This run uses the ASAP7 PDK with modified .lib files. The gates' delay, capacitance and power values were changed, so the results differ from those of the original ASAP7. The other PDK files (.lef, .gds, wire RC) are unchanged.

### src/rtl/bitty_fetch_unit.sv
// -----------------------------------------------------------------------------
// bitty_fetch_unit
//
// Instruction sequencer for the bitty control unit. It reads one 16-bit word at
// a time from a synchronous-read instruction memory and presents it on
// `instruction` with `run` high. It then waits for the control unit's one-cycle
// `done` pulse and moves on to the next address. This block owns the program
// counter, the run/done handshake, end-of-program detection and a stall
// watchdog.
//
// Per-instruction loop (start-to-start), with a control unit that answers three
// cycles after `run` rises:
//   FETCH (1) -> WAIT_MEM (1) -> ISSUE (1) -> WAIT_DONE (4) = 7 cycles.
// `run` therefore stays low for at least 3 cycles between two instructions.
//
// Parameters
//   ADDR_W      PC / instruction memory address width.
//   TIMEOUT     Maximum number of cycles `run` may stay high without `done`
//               before the watchdog trips. Must be >= 4 so that a healthy
//               control unit cannot trip it.
//
// Ports
//   clk          in   single clock; all state changes on the rising edge
//   reset        in   asynchronous, active-low; clears all state while low
//   start        in   one-cycle pulse; starts a program (IDLE or ERROR only)
//   start_addr   in   first PC, sampled on `start`
//   end_addr     in   last PC to execute, sampled on `start`
//   halt         in   level; sampled only on the `done` edge, ends the program
//   mem_addr     out  instruction memory address
//   mem_rd_en    out  read strobe; `mem_rdata` is valid on the following cycle
//   mem_rdata    in   instruction word from memory
//   instruction  out  word for the control unit; stable while `run` is high
//   run          out  execute request to the control unit
//   done         in   control unit completion pulse; ignored outside WAIT_DONE
//   pc           out  address of the current / next instruction
//   instr_count  out  instructions retired since `start`; wraps at 2^16
//   busy         out  high in every state except IDLE and ERROR
//   finished     out  one-cycle pulse when a program ends normally
//   error        out  sticky watchdog flag; cleared by the next `start`
// -----------------------------------------------------------------------------
module bitty_fetch_unit #(
    parameter int unsigned ADDR_W  = 8,
    parameter int unsigned TIMEOUT = 16
) (
    input  logic              clk,
    input  logic              reset,
    input  logic              start,
    input  logic [ADDR_W-1:0] start_addr,
    input  logic [ADDR_W-1:0] end_addr,
    input  logic              halt,
    output logic [ADDR_W-1:0] mem_addr,
    output logic              mem_rd_en,
    input  logic [15:0]       mem_rdata,
    output logic [15:0]       instruction,
    output logic              run,
    input  logic              done,
    output logic [ADDR_W-1:0] pc,
    output logic [15:0]       instr_count,
    output logic              busy,
    output logic              finished,
    output logic              error
);

    // Watchdog counter wide enough to hold TIMEOUT itself.
    localparam int unsigned     WD_W    = $clog2(TIMEOUT + 1);
    // The count compared here is the value before the current edge, so the
    // trip happens on the TIMEOUT-th WAIT_DONE edge after `run` rose.
    localparam logic [WD_W-1:0] WD_LAST = WD_W'(TIMEOUT - 1);

    typedef enum logic [2:0] {
        StIdle,
        StFetch,
        StWaitMem,
        StIssue,
        StWaitDone,
        StError
    } state_e;

    state_e            state_q;
    logic [ADDR_W-1:0] end_addr_q;
    logic [WD_W-1:0]   wd_q;

    logic [ADDR_W-1:0] pc_inc;
    logic              last_instr;

    // Next sequential address; wraps modulo 2^ADDR_W so that a program with
    // start_addr > end_addr runs through the top of memory and back to 0.
    assign pc_inc = pc + ADDR_W'(1);

    // Retiring the instruction at end_addr, or retiring with halt high, ends
    // the program. halt matters only on the edge where done is sampled.
    assign last_instr = (pc == end_addr_q) || halt;

    // -------------------------------------------------------------------------
    // Sequencer. All outputs are registered. mem_rd_en and finished are
    // single-cycle strobes: they default low on every edge and are set only on
    // the transition that needs them.
    // -------------------------------------------------------------------------
    always_ff @(posedge clk or negedge reset) begin
        if (!reset) begin
            state_q     <= StIdle;
            end_addr_q  <= '0;
            wd_q        <= '0;
            pc          <= '0;
            mem_addr    <= '0;
            mem_rd_en   <= 1'b0;
            instruction <= '0;
            run         <= 1'b0;
            instr_count <= '0;
            busy        <= 1'b0;
            finished    <= 1'b0;
            error       <= 1'b0;
        end else begin
            mem_rd_en <= 1'b0;
            finished  <= 1'b0;

            unique case (state_q)
                // IDLE and ERROR behave the same way on start. In ERROR, the
                // other outputs keep the values they had when the watchdog
                // tripped, so the failing PC remains visible.
                StIdle, StError: begin
                    if (start) begin
                        pc          <= start_addr;
                        mem_addr    <= start_addr;
                        mem_rd_en   <= 1'b1;
                        end_addr_q  <= end_addr;
                        instr_count <= '0;
                        error       <= 1'b0;
                        busy        <= 1'b1;
                        state_q     <= StFetch;
                    end
                end

                // The read strobe is already on the bus for this cycle; the
                // word appears on mem_rdata during the next cycle.
                StFetch: begin
                    state_q <= StWaitMem;
                end

                StWaitMem: begin
                    instruction <= mem_rdata;
                    state_q     <= StIssue;
                end

                StIssue: begin
                    run     <= 1'b1;
                    wd_q    <= '0;
                    state_q <= StWaitDone;
                end

                // done takes priority over the watchdog on the same edge.
                StWaitDone: begin
                    if (done) begin
                        run         <= 1'b0;
                        instr_count <= instr_count + 16'd1;
                        if (last_instr) begin
                            finished <= 1'b1;
                            busy     <= 1'b0;
                            state_q  <= StIdle;
                        end else begin
                            pc        <= pc_inc;
                            mem_addr  <= pc_inc;
                            mem_rd_en <= 1'b1;
                            state_q   <= StFetch;
                        end
                    end else if (wd_q == WD_LAST) begin
                        run     <= 1'b0;
                        error   <= 1'b1;
                        busy    <= 1'b0;
                        state_q <= StError;
                    end else begin
                        wd_q <= wd_q + WD_W'(1);
                    end
                end

                default: begin
                    run     <= 1'b0;
                    busy    <= 1'b0;
                    state_q <= StIdle;
                end
            endcase
        end
    end

endmodule

### config.mk
export PLATFORM = asap7
export DESIGN_NAME = bitty_fetch_unit
export DESIGN_NICKNAME = d
export VERILOG_FILES = /design/src/rtl/bitty_fetch_unit.sv
export SDC_FILE = /design/constraint.sdc
export NUM_CORES = 1
export LEC_CHECK = 0
export ABC_CLOCK_PERIOD_IN_PS = 270
export BC_NLDM_LIB_FILES = /design/modified/asap7sc7p5t_AO_RVT_FF_nldm_211120.lib /design/modified/asap7sc7p5t_INVBUF_RVT_FF_nldm_220122.lib /design/modified/asap7sc7p5t_OA_RVT_FF_nldm_211120.lib /design/modified/asap7sc7p5t_SIMPLE_RVT_FF_nldm_211120.lib /design/modified/asap7sc7p5t_SEQ_RVT_FF_nldm_220123.lib
export BUFFER_PORTS_ARGS = -buffer_cell BUFx2_ASAP7_75t_R
export CAP_MARGIN = 20
export CORE_UTILIZATION = 50
export CORNER = BC
export DETAILED_ROUTE_END_ITERATION = 12
export PLACE_DENSITY = 0.78
export RECOVER_POWER = 25
export SYNTH_ARGS = -nofsm -noshare
export SYNTH_HDL_FRONTEND = slang
export SYNTH_SLANG_ARGS = --single-unit
### constraint.sdc
# times in ps, capacitances in fF
create_clock -name clk -period 270 [get_ports clk]
set_clock_uncertainty 20 [all_clocks]
set_input_delay 27 -clock clk [delete_from_list [all_inputs] [get_ports clk]]
set_output_delay 27 -clock clk [all_outputs]
set_load 1 [all_outputs]
### asap7_excerpts/config.mk
# Excerpt of asap7/config.mk
# A value set with ?= is a default, which the design's own settings replace.
export DONT_USE_CELLS          = *x1p*_ASAP7* *xp*_ASAP7*
export DONT_USE_CELLS          += SDF* ICG*
export MIN_ROUTING_LAYER       ?= M2
export MIN_CLK_ROUTING_LAYER   ?= M4
export MAX_ROUTING_LAYER       ?= M7
### asap7_excerpts/tech.lef
# Excerpt of asap7/lef/asap7_tech_1x_201209.lef
LAYER M2
  TYPE ROUTING ;
  DIRECTION HORIZONTAL ;
  WIDTH 0.018 ;
  PITCH 0.045 0.036 ;
END M2
LAYER M3
  TYPE ROUTING ;
  DIRECTION VERTICAL ;
  PITCH 0.036 ;
  WIDTH 0.018 ;
END M3
LAYER M4
  TYPE ROUTING ;
  DIRECTION HORIZONTAL ;
  PITCH 0.048 ;
  WIDTH 0.024 ;
END M4
LAYER M5
  TYPE ROUTING ;
  DIRECTION VERTICAL ;
  PITCH 0.048 ;
  WIDTH 0.024 ;
END M5
LAYER M6
  TYPE ROUTING ;
  DIRECTION HORIZONTAL ;
  PITCH 0.064 ;
  WIDTH 0.032 ;
END M6
LAYER M7
  TYPE ROUTING ;
  DIRECTION VERTICAL ;
  PITCH 0.064 ;
  WIDTH 0.032 ;
  TYPE ROUTING ;
  DIRECTION VERTICAL ;
END M7
# Excerpt of asap7/lef/asap7sc7p5t_28_R_1x_220121a.lef
SITE asap7sc7p5t
  CLASS CORE ;
  SIZE 0.054 BY 0.270 ;
END asap7sc7p5t
### asap7_excerpts/setRC.tcl
# Excerpt of asap7/setRC.tcl
# Resistance in kohm and capacitance in fF, per um of wire. Final timing uses extracted values instead.
set_layer_rc -layer M2 -resistance 4.62311E-02 -capacitance 1.84542E-01
set_layer_rc -layer M3 -resistance 3.63251E-02 -capacitance 1.53955E-01
set_layer_rc -layer M4 -resistance 2.03083E-02 -capacitance 1.89434E-01
set_layer_rc -layer M5 -resistance 1.93005E-02 -capacitance 1.71593E-01
set_layer_rc -layer M6 -resistance 1.18619E-02 -capacitance 1.76146E-01
set_layer_rc -layer M7 -resistance 1.25311E-02 -capacitance 1.47030E-01
set_wire_rc -signal -resistance 3.23151E-02 -capacitance 1.73323E-01
set_wire_rc -clock -resistance 5.13971E-02 -capacitance 1.44549E-01
### asap7_excerpts/modified/cells.lib
/* modified .lib: these are not the original PDK's values */
/* Excerpt of the modified library that the flow read. It holds, for a selection of cell families,
   the type with the most total area after synthesis of the first run. It also covers part of the
   worst setup path after synthesis of the first run. Some of that path's arcs have their delay
   table, with only the index points near the path's slews and loads. Of an arc's conditions, only
   those that set its delay on the path are kept. Further tables are examples, with their first few
   index points only. Units and nominal conditions, the same in each file, are given once. Other
   cells, attributes and tables are omitted. */
/* /design/modified/asap7sc7p5t_AO_RVT_FF_nldm_211120.lib (modified) */
library (asap7sc7p5t_AO_RVT_FF_nldm_211120) {
  delay_model : table_lookup;
  capacitive_load_unit (1,ff);
  leakage_power_unit : "1pW";
  time_unit : "1ps";
  voltage_unit : "1V";
  nom_voltage : 0.77;
  lu_table_template (delay_template_7x7_x1) {
    variable_1 : input_net_transition;
    variable_2 : total_output_net_capacitance;
  }
  power_lut_template (power_template_7x7_x1) {
    variable_1 : input_transition_time;
    variable_2 : total_output_net_capacitance;
  }
  cell (AO21x1_ASAP7_75t_R) {
    area : 0.08748;
    leakage_power () {
      value : 91.8569;
    }
    pin (Y) {
      direction : output;
      function : "(A1 * A2) + (B)";
      max_capacitance : 46.08;
      internal_power () {
        related_pin : "B";
        when : "(!A1 * !A2)";
        rise_power (power_template_7x7_x1) {
          index_1 ("5, 10, 20");
          index_2 ("0.72, 1.44, 2.88");
          values ( \
            "0.127054, 0.133031, 0.138215", \
            "0.120954, 0.125872, 0.131237", \
            "0.117382, 0.12184, 0.127506" \
          );
        }
      }
    }
    pin (A1) {
      direction : input;
      capacitance : 0.458806;
    }
    pin (A2) {
      direction : input;
      capacitance : 0.469288;
    }
    pin (B) {
      direction : input;
      capacitance : 0.469503;
    }
  }
  cell (AOI221x1_ASAP7_75t_R) {
    area : 0.20412;
    pin (Y) {
      direction : output;
      function : "(!A1 * !B1 * !C) + (!A1 * !B2 * !C) + (!A2 * !B1 * !C) + (!A2 * !B2 * !C)";
      max_capacitance : 46.08;
      timing () {
        related_pin : "B1";
        timing_sense : negative_unate;
        timing_type : combinational;
        when : "(A1 * !A2 * B2 * !C)";
        cell_rise (delay_template_7x7_x1) {
          index_1 ("5, 10, 20, 40");
          index_2 ("0.72, 1.44, 2.88");
          values ( \
            "10.013, 12.9477, 18.7162", \
            "11.2227, 14.1971, 19.9895", \
            "13.1622, 16.5211, 22.4516", \
            "15.8782, 19.8815, 26.7924" \
          );
        }
      }
    }
    pin (A1) {
      direction : input;
      capacitance : 0.721991;
    }
    pin (A2) {
      direction : input;
      capacitance : 0.687985;
    }
    pin (B1) {
      direction : input;
      capacitance : 0.723763;
    }
    pin (B2) {
      direction : input;
      capacitance : 0.693527;
    }
    pin (C) {
      direction : input;
      capacitance : 0.705472;
    }
  }
}
/* /design/modified/asap7sc7p5t_INVBUF_RVT_FF_nldm_220122.lib (modified) */
library (asap7sc7p5t_INVBUF_RVT_FF_nldm_211120) {
  lu_table_template (delay_template_7x7_x1) {
    variable_1 : input_net_transition;
    variable_2 : total_output_net_capacitance;
  }
  cell (BUFx2_ASAP7_75t_R) {
    area : 0.0729;
    leakage_power () {
      value : 80.8901;
    }
    pin (Y) {
      direction : output;
      function : "A";
      max_capacitance : 92.16;
      timing () {
        related_pin : "A";
        timing_sense : positive_unate;
        timing_type : combinational;
        cell_rise (delay_template_7x7_x1) {
          index_1 ("5, 10");
          index_2 ("1.44, 2.88, 5.76");
          values ( \
            "14.7579, 17.4177, 22.1339", \
            "16.5312, 19.1842, 23.9033" \
          );
        }
      }
    }
    pin (A) {
      direction : input;
      capacitance : 0.536649;
    }
  }
  cell (INVx1_ASAP7_75t_R) {
    area : 0.04374;
    leakage_power () {
      value : 34.8993;
    }
    pin (Y) {
      direction : output;
      function : "!A";
      max_capacitance : 46.08;
      timing () {
        related_pin : "A";
        timing_sense : negative_unate;
        timing_type : combinational;
        cell_rise (delay_template_7x7_x1) {
          index_1 ("5, 10");
          index_2 ("0.72, 1.44");
          values ( \
            "7.00136, 9.66353", \
            "8.99378, 11.9305" \
          );
        }
      }
    }
    pin (A) {
      direction : input;
      capacitance : 0.594833;
    }
  }
}
/* /design/modified/asap7sc7p5t_OA_RVT_FF_nldm_211120.lib (modified) */
library (asap7sc7p5t_OA_RVT_FF_nldm_211120) {
  lu_table_template (delay_template_7x7_x1) {
    variable_1 : input_net_transition;
    variable_2 : total_output_net_capacitance;
  }
  cell (OAI21x1_ASAP7_75t_R) {
    area : 0.11664;
    leakage_power () {
      value : 129.12;
    }
    pin (Y) {
      direction : output;
      function : "(!A1 * !A2) + (!B)";
      max_capacitance : 46.08;
      timing () {
        related_pin : "A1";
        timing_sense : negative_unate;
        timing_type : combinational;
        cell_rise (delay_template_7x7_x1) {
          index_1 ("5, 10");
          index_2 ("0.72, 1.44");
          values ( \
            "7.16665, 8.96764", \
            "8.58175, 10.3545" \
          );
        }
      }
    }
    pin (A1) {
      direction : input;
      capacitance : 1.18964;
    }
    pin (A2) {
      direction : input;
      capacitance : 1.03576;
    }
    pin (B) {
      direction : input;
      capacitance : 1.32373;
    }
  }
}
/* /design/modified/asap7sc7p5t_SIMPLE_RVT_FF_nldm_211120.lib (modified) */
library (asap7sc7p5t_SIMPLE_RVT_FF_nldm_250407) {
  lu_table_template (delay_template_7x7) {
    variable_1 : input_net_transition;
    variable_2 : total_output_net_capacitance;
  }
  power_lut_template (power_template_7x7) {
    variable_1 : input_transition_time;
    variable_2 : total_output_net_capacitance;
  }
  cell (AND3x1_ASAP7_75t_R) {
    area : 0.08748;
    cell_leakage_power : 89.6304;
    leakage_power () {
      value : 89.6304;
    }
    pin (Y) {
      direction : output;
      function : "(A * B * C)";
      max_capacitance : 46.08;
      timing () {
        related_pin : "A";
        timing_sense : positive_unate;
        timing_type : combinational;
        cell_rise (delay_template_7x7) {
          index_1 ("5, 10");
          index_2 ("0.72, 1.44, 2.88");
          values ( \
            "13.4689, 15.6579, 19.3959", \
            "14.5427, 16.7195, 20.4516" \
          );
        }
      }
    }
    pin (A) {
      direction : input;
      capacitance : 0.535724;
    }
    pin (B) {
      direction : input;
      capacitance : 0.502207;
    }
    pin (C) {
      direction : input;
      capacitance : 0.529242;
    }
  }
  cell (NAND2x1_ASAP7_75t_R) {
    area : 0.08748;
    cell_leakage_power : 104.423;
    leakage_power () {
      value : 104.423;
    }
    pin (Y) {
      direction : output;
      function : "(!A) + (!B)";
      max_capacitance : 46.08;
      timing () {
        related_pin : "A";
        timing_sense : negative_unate;
        timing_type : combinational;
        cell_rise (delay_template_7x7) {
          index_1 ("5, 10, 20");
          index_2 ("0.72, 1.44, 2.88");
          values ( \
            "8.06514, 10.1475, 14.1953", \
            "9.76974, 11.8645, 15.9399", \
            "12.7861, 15.2785, 19.5146" \
          );
        }
      }
    }
    pin (A) {
      direction : input;
      capacitance : 0.960292;
    }
    pin (B) {
      direction : input;
      capacitance : 0.961689;
    }
  }
  cell (NOR2x1_ASAP7_75t_R) {
    area : 0.08748;
    cell_leakage_power : 59.6348;
    leakage_power () {
      value : 59.6348;
    }
    pin (Y) {
      direction : output;
      function : "(!A * !B)";
      max_capacitance : 46.08;
      timing () {
        related_pin : "A";
        timing_sense : negative_unate;
        timing_type : combinational;
        cell_rise (delay_template_7x7) {
          index_1 ("5, 10, 20");
          index_2 ("0.72, 1.44, 2.88");
          values ( \
            "7.48223, 9.5654, 13.6398", \
            "8.8262, 10.9759, 15.0707", \
            "10.5577, 13.1207, 17.6706" \
          );
        }
      }
      internal_power () {
        related_pin : "B";
        rise_power (power_template_7x7) {
          index_1 ("5, 10, 20");
          index_2 ("0.72, 1.44, 2.88");
          values ( \
            "1.03152, 1.05535, 1.07453", \
            "1.00501, 1.02478, 1.05083", \
            "1.00033, 1.01036, 1.02697" \
          );
        }
      }
    }
    pin (A) {
      direction : input;
      capacitance : 0.784397;
    }
    pin (B) {
      direction : input;
      capacitance : 0.795017;
    }
  }
  cell (OR3x1_ASAP7_75t_R) {
    area : 0.08748;
    cell_leakage_power : 102.657;
    leakage_power () {
      value : 102.657;
    }
    pin (Y) {
      direction : output;
      function : "(A) + (B) + (C)";
      max_capacitance : 46.08;
      timing () {
        related_pin : "C";
        timing_sense : positive_unate;
        timing_type : combinational;
        cell_fall (delay_template_7x7) {
          index_1 ("10, 20, 40, 80");
          index_2 ("0.72, 1.44");
          values ( \
            "30.9488, 34.7979", \
            "33.5028, 37.3343", \
            "37.3294, 41.2873", \
            "43.3032, 47.423" \
          );
        }
      }
    }
    pin (A) {
      direction : input;
      capacitance : 0.588326;
    }
    pin (B) {
      direction : input;
      capacitance : 0.551868;
    }
    pin (C) {
      direction : input;
      capacitance : 0.581641;
    }
  }
  cell (OR3x2_ASAP7_75t_R) {
    area : 0.10206;
    pin (Y) {
      direction : output;
      function : "(A) + (B) + (C)";
      max_capacitance : 92.16;
      timing () {
        related_pin : "A";
        timing_sense : positive_unate;
        timing_type : combinational;
        cell_fall (delay_template_7x7) {
          index_1 ("40, 80");
          index_2 ("2.88, 5.76");
          values ( \
            "52.869, 59.9739", \
            "64.9239, 72.2614" \
          );
        }
      }
    }
    pin (A) {
      direction : input;
      capacitance : 0.589114;
    }
    pin (B) {
      direction : input;
      capacitance : 0.551821;
    }
    pin (C) {
      direction : input;
      capacitance : 0.579067;
    }
  }
  cell (OR5x1_ASAP7_75t_R) {
    area : 0.11664;
    pin (Y) {
      direction : output;
      function : "(A) + (B) + (C) + (D) + (E)";
      max_capacitance : 46.08;
      timing () {
        related_pin : "D";
        timing_sense : positive_unate;
        timing_type : combinational;
        cell_fall (delay_template_7x7) {
          index_1 ("20, 40");
          index_2 ("1.44, 2.88");
          values ( \
            "55.1679, 62.8792", \
            "59.3962, 67.1502" \
          );
        }
      }
    }
    pin (A) {
      direction : input;
      capacitance : 0.510606;
    }
    pin (B) {
      direction : input;
      capacitance : 0.47023;
    }
    pin (C) {
      direction : input;
      capacitance : 0.468427;
    }
    pin (D) {
      direction : input;
      capacitance : 0.468792;
    }
    pin (E) {
      direction : input;
      capacitance : 0.505484;
    }
  }
  cell (TIEHIx1_ASAP7_75t_R) {
    area : 0.04374;
    cell_leakage_power : 1.00322;
    leakage_power () {
      value : 1.00322;
    }
    pin (H) {
      direction : output;
      function : "1";
    }
  }
  cell (XNOR2x2_ASAP7_75t_R) {
    area : 0.16038;
    cell_leakage_power : 182.151;
    leakage_power () {
      value : 182.151;
    }
    pin (Y) {
      direction : output;
      function : "(A * B) + (!A * !B)";
      max_capacitance : 92.16;
      timing () {
        related_pin : "A";
        timing_sense : non_unate;
        timing_type : combinational;
        cell_rise (delay_template_7x7) {
          index_1 ("5, 10, 20");
          index_2 ("1.44, 2.88, 5.76");
          values ( \
            "25.7118, 28.5233, 33.5711", \
            "27.1445, 29.9627, 35.0054", \
            "29.652, 32.4667, 37.5224" \
          );
        }
      }
    }
    pin (A) {
      direction : input;
      capacitance : 1.09306;
    }
    pin (B) {
      direction : input;
      capacitance : 1.02448;
    }
  }
}
/* /design/modified/asap7sc7p5t_SEQ_RVT_FF_nldm_220123.lib (modified) */
library (asap7sc7p5t_SEQ_RVT_FF_nldm_220123) {
  lu_table_template (delay_template_7x7) {
    variable_1 : input_net_transition;
    variable_2 : total_output_net_capacitance;
  }
  power_lut_template (passive_power_template_7x1) {
    variable_1 : input_transition_time;
  }
  cell (DFFASRHQNx1_ASAP7_75t_R) {
    area : 0.37908;
    leakage_power () {
      value : 133.47;
    }
    pin (QN) {
      direction : output;
      function : "IQN";
      max_capacitance : 46.08;
      timing () {
        related_pin : "CLK";
        timing_sense : non_unate;
        timing_type : rising_edge;
        cell_fall (delay_template_7x7) {
          index_1 ("5, 10");
          index_2 ("2.88, 5.76");
          values ( \
            "64.5241, 77.8181", \
            "66.6464, 79.9364" \
          );
        }
      }
    }
    pin (CLK) {
      direction : input;
      capacitance : 0.387427;
      internal_power () {
        when : "(!D * !RESETN * !SETN * !QN)";
        rise_power (passive_power_template_7x1) {
          index_1 ("5, 10");
          values ( \
            "0.538545, 0.530753" \
          );
        }
      }
    }
    pin (D) {
      direction : input;
      capacitance : 0.48004;
    }
    pin (RESETN) {
      direction : input;
      capacitance : 0.61824;
    }
    pin (SETN) {
      direction : input;
      capacitance : 0.896634;
    }
    ff (IQN,IQNN) {
      clear : "!SETN";
      clocked_on : "CLK";
      next_state : "!D";
      preset : "!RESETN";
    }
  }
}
The following results are with the modified .lib, not the original.
Cells and area after synthesis of the first run, for the excerpt's cell types
Instances and area
  DFFASRHQNx1: number 61, area 23.124 sq um
  AO21x1: number 44, area 3.849 sq um
  NOR2x1: number 31, area 2.712 sq um
  INVx1: number 54, area 2.362 sq um
  XNOR2x2: number 13, area 2.085 sq um
  AND3x1: number 22, area 1.925 sq um
  BUFx2: number 25, area 1.822 sq um
  OR3x1: number 12, area 1.050 sq um
  OAI21x1: number 8, area 0.933 sq um
  OR5x1: number 6, area 0.700 sq um
  NAND2x1: number 5, area 0.437 sq um
  AOI221x1: number 2, area 0.408 sq um
  OR3x2: number 1, area 0.102 sq um
  TIEHIx1: number 1, area 0.044 sq um
  types not in the excerpt (20): number 82, area 8.923 sq um
  total: number 367, area 50.476 sq um

Slew, load and delay along the worst setup path after synthesis of the first run
No wires, ideal clock.
Start of the path
  path type: reg-to-reg
  launch clock arrival: 0.0 ps
Arcs
  DFFASRHQNx1: arc CLK to QN, edges rise to fall, input slew 0.0 ps, output load 3.53 fF, arc delay 65.4 ps
  OR3x2: arc A to Y, edges fall to fall, input slew 41.3 ps, output load 3.34 fF, arc delay 54.4 ps
  OR5x1: arc D to Y, edges fall to fall, input slew 23.5 ps, output load 2.35 fF, arc delay 60.8 ps
  OR3x1: arc C to Y, edges fall to fall, input slew 30.2 ps, output load 1.22 fF, arc delay 38.1 ps
  AOI221x1: arc B1 to Y, edges fall to rise, input slew 17.9 ps, output load 0.48 fF, arc delay 11.7 ps
At the end point
  data arrival time: 230.4 ps
  required time: 228.3 ps
  setup slack: -2.1 ps

The following results are with the modified .lib, not the original.
==> results of run 1 <==
final timing paths:
| path | startpoint | endpoint | slack, ps | cells after the start |
|---|---|---|---|---|
| min in group clk | start_addr[6] | pc[6] | 2 | 4 |
| hold reg to reg | instr_count[13] | instr_count[13] | 40 | 1 |
| setup reg to reg | state_q[0] | instr_count[11] | 6 | 6 |
| hold / removal | reset | pc[0] | 0.3 | 4 |
| max in group asynchronous | reset | busy | 146 | 5 |
| setup / recovery | state_q[0] | instr_count[11] | 6 | 6 |
state kept, by name (all words and copies together), names as in the netlist:
| signal | count |
|---|---|
| finished | 1 |
| mem_rd_en | 1 |
| run | 1 |
| wd_q | 5 |
| pc | 8 |
| end_addr_q | 8 |
| instr_count | 16 |
| state_q | 3 |
| busy | 1 |
| instruction | 16 |
| error | 1 |
power by group through the flow:
stage                     clock [W]  combinational, W  sequential, W
after floorplan                   0          0.000731       0.000846
after global placement            0          0.000955       0.000843
after detailed placement          0          0.000965       0.000845
after CTS                  0.000211           0.00110       0.000828
after global routing       0.000221           0.00117       0.000837
final                      0.000211           0.00113       0.000829
metrics by stage:
step	cell area, sq um	utilization, %
3_3_place_gp	62.14	63.99
2_1_floorplan	53.10	-
6_report	71.30	73.42
3_5_place_dp	62.14	63.99
5_1_grt	71.30	73.42
4_1_cts	70.79	72.90
area by class of cell:
class | count | area (sq um)
fillers | 493 | 25.81
well taps | 72 | 2.100
tie cells | 61 | 2.668
multi-input cells | 221 | 22.82
clock inverters | 5 | 0.3645
inverters | 57 | 2.566
repair buffers | 220 | 16.65
clock buffers | 11 | 1.006
flip-flops and latches | 61 | 23.12
worst reg2reg max path, stage delays in order (launching register included):
cell	delay, ps
DFFASRHQNx1	77
BUFx3	29
OR2x2	29
AO21x2	26
BUFx4f	26
AND5x1	27
AO21x2	13
placed cells by master, fill, tap and decap left out, drive strengths merged:
cell / n
BUF: 231
INV: 62
DFFASRHQN: 61
TIEHI: 61
AO21: 45
NOR2: 31
AND3: 22
AND2: 14
XNOR2: 13
OR3: 13
AOI21: 12
OR4: 11
OA21: 9
OAI21: 8
OA211: 7
OR5: 6
AND4: 5
NAND2: 5
OR2: 3
AO32: 3
NOR3: 3
AO22: 3
AO221: 2
AOI211: 2
AOI221: 2
XOR2: 1
AND5: 1
repair_timing:
action | CTS | global route
hold endpoints to repair | 100 | 2
setup buffers | 2 | 3
gates resized for setup | 1 | 4
setup endpoints to repair | 7 | 10
gates cloned | 0 | 0
hold buffers | 97 | 2
pin swaps | 0 | 2
Yosys cell counts (all sizes together), types with 2 or more instances:
library cell	count
AND2	14
AND3	22
AND4	5
AO21	45
AO22	3
AO221	2
AO32	3
AOI21	12
AOI211	2
AOI221	2
BUF	27
DFFASRHQN	61
INV	57
NAND2	5
NOR2	31
NOR3	3
OA21	9
OA211	7
OAI21	8
OR2	3
OR3	13
OR4	11
OR5	6
XNOR2	13
cells by family after synthesis:
| family | share of synthesized area (%) |
|---|---|
| other | 0.08666 |
| AOI/OAI and AO/OA | 19.44 |
| DFF | 45.81 |
| buffers and inverters | 9.099 |
| xor gates and xnor gates | 4.448 |
| and+or+nand+nor | 21.11 |
routing by layer:
layer	up-vias	wire [microns]	part of all wire [%]
M1	1696	-	-
M2	2335	412	35
M4	48	135	12
M3	342	580	50
M7	-	0	0
M6	0	0	0
M5	0	41	3.5
==> impl_metrics.json, run 1 <==
{
  "cap_violations": 0,
  "critPathBufInv": 2,
  "yosys.area.top_type": "DFFASRHQNx1",
  "synth.distinct_cells": 34,
  "die_w_microns": 12.05,
  "cp_slowest_cell": "DFFASRHQNx1",
  "p_total_w": 0.002167,
  "ctsRootBufferMaster": "BUFx2",
  "fin_crit_sh_pct": 97.63,
  "crit_top_cell": "AO21x2",
  "grt_util_m2_pct": 21.86,
  "dp_hpwl_microns": 790.3,
  "htree_num_levels": 3,
  "via_per_inst": 6.244,
  "numPortBuffers": 89,
  "gp_congestion": 0.5393,
  "drt_iter0_drc": 89,
  "core_area_sq_um": 97.10,
  "first_global_vias": 4210,
  "synth_top_area_share_pct": 45.81,
  "rsz0062_at_grt": "false",
  "synthesis.instances": 367,
  "p_sw_share_pct": 28.45,
  "n_antenna_cell": 0,
  "drt_wl_total_microns": 1169,
  "synth.area.top_cells": "DFFASRHQNx1, AO21x1, NOR2x1",
  "clk_pin_slew_ps": 24,
  "clock_sinks": 61,
  "crit_required_ps": 281,
  "grt.m4_usage_pct": 2.905,
  "grt_pass1_wl_microns": 1920,
  "wire_per_inst_microns": 1.651,
  "start_kind": "register",
  "ctsLongestPathBuffers": 2,
  "p_int_w": 0.001551,
  "layout.cells.non_filler": 708,
  "place_ws_ps": -2.321,
  "finalSetupTns_ps": 0,
  "ir_drop_mv": 12.10,
  "min_period_ps": 263.6,
  "combPwrFrac_pct": 52.0,
  "layout_setup_ws_ps": 6.406,
  "vias": 4421,
  "die_area_sq_um": 145.1,
  "ys.flop_type": "DFFASRHQNx1",
  "num_rows": 36,
  "outcome": "finished, final reports clean",
  "use_m3_pct": 20.73,
  "grt_max_degree": 32,
  "arrival_ps": 275,
  "fmax_mhz": 3794,
  "ys_seq_elements": 61,
  "ys_seq_area_share_pct": 45.81,
  "yosys_warnings": 1,
  "worst-path-max-fanout": 14,
  "route.detailed.drc": 0,
  "top_level_ports": 90,
  "power.density_mw_per_mm2": 30400,
  "tightest_slew_ps": 109.3,
  "start_util_pct": 51.98,
  "finalSetupViolCount": 0,
  "min_path_type": "input port to async pin",
  "placed_cells": 588,
  "gr-usage-all-layers_pct": 9.937,
  "grt.overflow.total": 0,
  "busiest_layer": "M2",
  "path_delay_family": "flip-flops",
  "crit_type": "register to register",
  "drtAntennaViolNets": 0,
  "whs_ps": 0.3406,
  "slew_viol_final": 0,
  "drive_above_1_share_pct": 45.91,
  "die_y_microns": 12.05,
  "seq_power_share_pct": 38.2,
  "async_flop_share_pct": 100.0,
  "first_pass_iters": 4,
  "final_nets": 668,
  "cp_cell_sequence": "BUFx3 > OR2x2 > AO21x2 > BUFx4f > AND5x1 > AO21x2",
  "insertion_delay_ps": 52,
  "max_stage_delay_ps": 77,
  "slew_headroom_pct": 65.86,
  "p_clk_share_pct": 9.7,
  "cts_tree": "built",
  "cts_buffers": 9,
  "p_switching_w": 0.0006166,
  "syn_avg_cell_area_sq_um": 0.1375,
  "syn_area_sq_um": 50.48,
  "hold_viol_final": 0,
  "critPathCaptureType": "register",
  "p_leak_nw": 37.62,
  "areaGrowthSynthToFinish_pct": 41.25
}
No activity file was read; power rests on OpenSTA's default activity.
==> inputs of run 2 (changes only) <==
BUFFER_PORTS_ARGS = default   (was -buffer_cell BUFx2_ASAP7_75t_R)
CORE_UTILIZATION = 54   (was 50)
DONT_BUFFER_PORTS = 1   (was default)
PLACE_DENSITY = 0.74   (was 0.78)
RECOVER_POWER = default   (was 25)
The following results are with the modified .lib, not the original.
==> impl_metrics.json, run 2 (same netlist as run 1, synthesis figures left out) <==
{
  "reg2reg_depth": 5,
  "p_leak_nw": 34.99,
  "fillCellCount": 411,
  "final_nets": 622,
  "insertion_delay_ps": 52,
  "dp_hpwl_microns": 761.7,
  "gp_congestion": 0.5461,
  "cts_buffers": 9,
  "min_path_type": "input port to register",
  "ctsLongestPathBuffers": 2,
  "placed_cell_area_sq_um": 55.51,
  "ctsRootBufferMaster": "BUFx2",
  "finalInstanceArea_sq_um": 67.53,
  "areaGrowthSynthToFinish_pct": 33.80,
  "outcome": "finished, final reports clean",
  "reg2reg_to": "instr_count[8]",
  "first_pass_iters": 4,
  "die_w_microns": 11.67,
  "ir_drop_mv": 10.89,
  "grt_pass1_wl_microns": 1817,
  "die_y_microns": 11.67,
  "crit_end": "instr_count[8]",
  "reg.largest.list": "instr_count: 16 flops, instruction: 16 flops",
  "vias": 4327,
  "max_stage_delay_ps": 80,
  "crit_required_ps": 284,
  "top_level_ports": 90,
  "slew_headroom_pct": 62.83,
  "grt_max_degree": 41,
  "fmax_mhz": 3731,
  "gr-usage-all-layers_pct": 10.45,
  "final_common_cell": "BUFx2",
  "htree_num_levels": 3,
  "clock_sinks": 61,
  "worst-path-max-fanout": 6,
  "cp_slowest_cell": "DFFASRHQNx1",
  "start_util_pct": 55.57,
  "place_ws_ps": -1.450,
  "num_rows": 35,
  "arrival_ps": 282,
  "core_area_sq_um": 90.83,
  "drive_above_1_share_pct": 41.36,
  "power.density_mw_per_mm2": 30260,
  "critPathLaunch": "state_q[0]",
  "p_total_w": 0.002044,
  "via_per_inst": 6.556,
  "first_global_vias": 3820,
  "critPathCaptureType": "register",
  "layout_common_cells": "BUFx2, DFFASRHQNx1, TIEHIx1",
  "finalSetupViolCount": 0,
  "n_antenna_cell": 0,
  "numPortBuffers": 0,
  "slew_viol_final": 0,
  "drtAntennaViolNets": 0,
  "rsz0062_at_grt": "true",
  "grt.overflow.total": 0,
  "start_kind": "register",
  "drt_wl_total_microns": 1271,
  "die_area_sq_um": 136.1,
  "drt_iter0_drc": 106,
  "clk_pin_slew_ps": 27,
  "layout_setup_ws_ps": 2.002,
  "cp_cell_sequence": "NAND2x1 > OA211x2 > OR5x1 > OR3x1 > AOI221x1",
  "finalSetupTns_ps": 0,
  "r2r-start": "state_q[0]",
  "hold_viol_final": 0,
  "cts_tree": "built",
  "wire_per_inst_microns": 1.926,
  "reg2reg_slack_ps": 2,
  "min_period_ps": 268.0,
  "tightest_slew_ps": 119.0,
  "cap_violations": 0,
  "crit_type": "register to register",
  "route.detailed.drc": 0,
  "fin_crit_sh_pct": 99.26
}
## run 2: what timing repair did
item,4_1_cts,5_1_grt
hold endpoints to repair,111,25
pin swaps,0,1
gates resized for setup,0,1
cloned,0,0
setup buffers,1,1
hold buffers,103,43
endpoints found under the setup margin,6,5
## run 2: final cells by class
type | count | area [sq um] | share of cell area, %
flip-flops and latches | 61 | 23.12 | 34.24
clock buffers | 9 | 0.6561 | 0.9715
tie cells | 61 | 2.668 | 3.951
well taps | 70 | 2.041 | 3.022
multi-input cells | 221 | 22.73 | 33.66
inverters | 57 | 2.566 | 3.800
clock inverters | 7 | 0.5395 | 0.7988
repair buffers | 174 | 13.21 | 19.56
## run 2: routing by layer
metal | global-route usage, % | wire (microns) | vias to the layer above
M7 | 0 | 0 | -
M3 | 22.37 | 667 | 323
M1 | - | - | 1604
M6 | 0 | 0 | 0
M5 | 2.755 | 57 | 0
M2 | 21.12 | 395 | 2330
M4 | 4.641 | 151 | 70
## run 2: critical path: cells and delay by family (launching register included)
family / cells / cell delay [ps]
DFF: 1 / 80
and+or+nand+nor: 3 / 112
AOI/OAI and AO/OA: 2 / 39
## run 2: power breakdown
| group | leakage (nW) | internal [W] | switching (W) | total (W) |
|---|---|---|---|---|
| sequential | 4.72 | 0.000741 | 0.0000929 | 0.000834 |
| clock | 0.765 | 0.0000694 | 0.000121 | 0.000191 |
| combinational | 29.5 | 0.000619 | 0.000399 | 0.00102 |
| total | 35.0 | 0.00143 | 0.000613 | 0.00204 |
## run 2: worst min path at each step
stage / slack (ps) / end / from / depth (start not counted)
after floorplan: -16 / busy / reset / 0
after global placement: -14 / wd_q[0] / reset / 0
after detailed placement: -14 / wd_q[0] / reset / 0
after CTS: -26 / pc[5] / start_addr[5] / 4
after global routing: 0.2 / end_addr_q[5] / end_addr[5] / 5
final: 3 / end_addr_q[5] / end_addr[5] / 5
## run 2: stage by stage
stage                     hold slack [ps]  utilization [%]  cells
after CTS                          -26.37            70.79    616
after detailed placement           -13.91            61.11    496
after global routing               0.1947            74.35    660
after global placement             -13.52            61.11    496
after floorplan                    -16.33                -    427
final                               2.914            74.35    660
==> inputs of run 3 (changes only) <==
ABC_CLOCK_PERIOD_IN_PS = 328   (was 270)
PLACE_DENSITY = 0.72   (was 0.74)
clock period = 328 ps   (was 270 ps; I/O delays follow)
The following results are with the modified .lib, not the original.
==> impl_metrics.json, run 3 (same netlist as run 1, synthesis figures left out) <==
{
  "tightest_slew_ps": 187.0,
  "drt_iter0_drc": 123,
  "slew_headroom_pct": 41.55,
  "fillCellCount": 457,
  "finalSetupTns_ps": 0,
  "final_nets": 587,
  "crit_required_ps": 341,
  "p_int_w": 0.001148,
  "outcome": "complete, but fails checks",
  "wl_m3_microns": 562,
  "placed_cells": 478,
  "first_global_vias": 3730,
  "route.detailed.drc": 0,
  "cts_tree": "built",
  "fin_crit_sh_pct": 88.48,
  "power.density_mw_per_mm2": 25280,
  "grt_pass1_wl_microns": 1759,
  "insertion_delay_ps": 51,
  "wl_m2_microns": 389,
  "worst-path-max-fanout": 5,
  "critPathCaptureType": "register",
  "seq_power_share_pct": 42.6,
  "gp_congestion": 0.5448,
  "final_common_cell": "BUFx2",
  "path_delay_family": "simple AND/OR/NAND/NOR gates",
  "dr_wl_m4_microns": 127,
  "p_total_w": 0.001630,
  "vias": 4022,
  "p_sw_share_pct": 29.57,
  "dp_hpwl_microns": 720.3,
  "ctsLongestPathBuffers": 2,
  "violations": "negative hold slack",
  "whs_ps": -4.613,
  "num_rows": 35,
  "top_level_ports": 90,
  "reg.largest.list": "instr_count: 16 flops, instruction: 16 flops",
  "clk_pin_slew_ps": 23,
  "areaGrowthSynthToFinish_pct": 27.76,
  "fmax_mhz": 3446,
  "die_w_microns": 11.67,
  "grt_max_degree": 62,
  "rsz0062_at_grt": "false",
  "p_clk_share_pct": 8.9,
  "numPortBuffers": 0,
  "htree_num_levels": 3,
  "die_area_sq_um": 136.1,
  "p_switching_w": 0.0004820,
  "start_util_pct": 55.57,
  "n_antenna_cell": 0,
  "arrival_ps": 303,
  "clock_sinks": 61,
  "min_path_type": "input port to async pin",
  "combPwrFrac_pct": 48.5,
  "ir_drop_mv": 9.115,
  "min_period_ps": 290.2,
  "start_kind": "register",
  "drtAntennaViolNets": 0,
  "p_leak_nw": 32.04,
  "slew_viol_final": 0,
  "via_per_inst": 6.435,
  "critPathBufInv": 0,
  "die_y_microns": 11.67,
  "drt_wl_total_microns": 1123,
  "drive_above_1_share_pct": 37.48,
  "layout.cells.non_filler": 625,
  "cp_cell_sequence": "OR3x2 > OR5x1 > OR3x1 > AOI21x1",
  "wire_per_inst_microns": 1.797,
  "gr-usage-all-layers_pct": 9.953,
  "max_stage_delay_ps": 78,
  "grt.overflow.total": 0,
  "cap_violations": 0,
  "ctsRootBufferMaster": "BUFx2",
  "hold_viol_final": 4,
  "core_area_sq_um": 90.83,
  "finalSetupViolCount": 0,
  "layout_common_cells": "BUFx2, DFFASRHQNx1, TIEHIx1",
  "first_pass_iters": 4,
  "cp_slowest_cell": "DFFASRHQNx1",
  "cts_buffers": 9,
  "crit_type": "register to register"
}
## run 3: cell types whose count changed in the layout (fill, tap and decap cells not counted)
cell | previous run | this run
INVx2 | 4 | 6
AO21x2 | 2 | 1
BUFx6f | 2 | 0
BUFx3 | 26 | 8
INVx5 | 1 | 0
INVx4 | 3 | 2
BUFx2 | 155 | 140
AO21x1 | 43 | 44
## run 3: cell type report
cell class | count | area (sq um) | area share (%)
Tap cell | 70 | 2.041 | 3.165
Tie cell | 61 | 2.668 | 4.137
Multi-Input combinational cell | 221 | 22.72 | 35.22
Inverter | 57 | 2.566 | 3.979
Timing Repair Buffer | 139 | 10.25 | 15.89
Clock inverter | 7 | 0.4666 | 0.7235
Sequential cell | 61 | 23.12 | 35.86
Clock buffer | 9 | 0.6561 | 1.017
## run 3: stage by stage
stage | instance area (sq um) | hold slack, ps | setup slack [ps] | utilization, %
after detailed placement | 53.81 | -9.392 | 43.66 | 59.25
after floorplan | 53.10 | -10.53 | 55.88 | -
after CTS | 62.37 | -18.02 | 37.61 | 68.67
after global routing | 64.49 | 0.1766 | 31.54 | 71.00
final | 64.49 | -4.613 | 37.79 | 71.00
after global placement | 53.81 | -9.836 | 49.87 | 59.25
## run 3: final timing paths
| check | slack (ps) | to | depth (start not counted) | startpoint |
|---|---|---|---|---|
| min | -5 | state_q[1] | 2 | reset |
| min in group clk | 2 | pc[3] | 5 | start_addr[3] |
| max reg2reg | 38 | instr_count[13] | 4 | instr_count[3] |
| min reg2reg | 36 | instr_count[0] | 1 | instr_count[0] |
| max in group asynchronous | 250 | error | 2 | reset |
| max | 38 | instr_count[13] | 4 | instr_count[3] |
## run 3: power groups by stage
stage / combinational, W / clock (W) / sequential, W
after global routing: 0.000825 / 0.000154 / 0.000702
after CTS: 0.000773 / 0.000145 / 0.000693
after global placement: 0.000623 / 0 / 0.000704
after detailed placement: 0.000629 / 0 / 0.000705
after floorplan: 0.000602 / 0 / 0.000696
final: 0.000791 / 0.000145 / 0.000695
## run 3: layer usage
metal	GRT usage [%]	part of all wire (%)	vias up
M5	3.061	3.8	0
M3	20.27	50	275
M6	0	0	0
M4	3.488	11	60
M2	21.88	35	2153
M1	-	-	1534
M7	0	0	-
## run 3: timing repair
item | CTS | global route
hold buffers | 102 | 29
endpoints found under the hold margin | 106 | 15
gates resized for setup | 0 | 0
setup buffers | 0 | 0
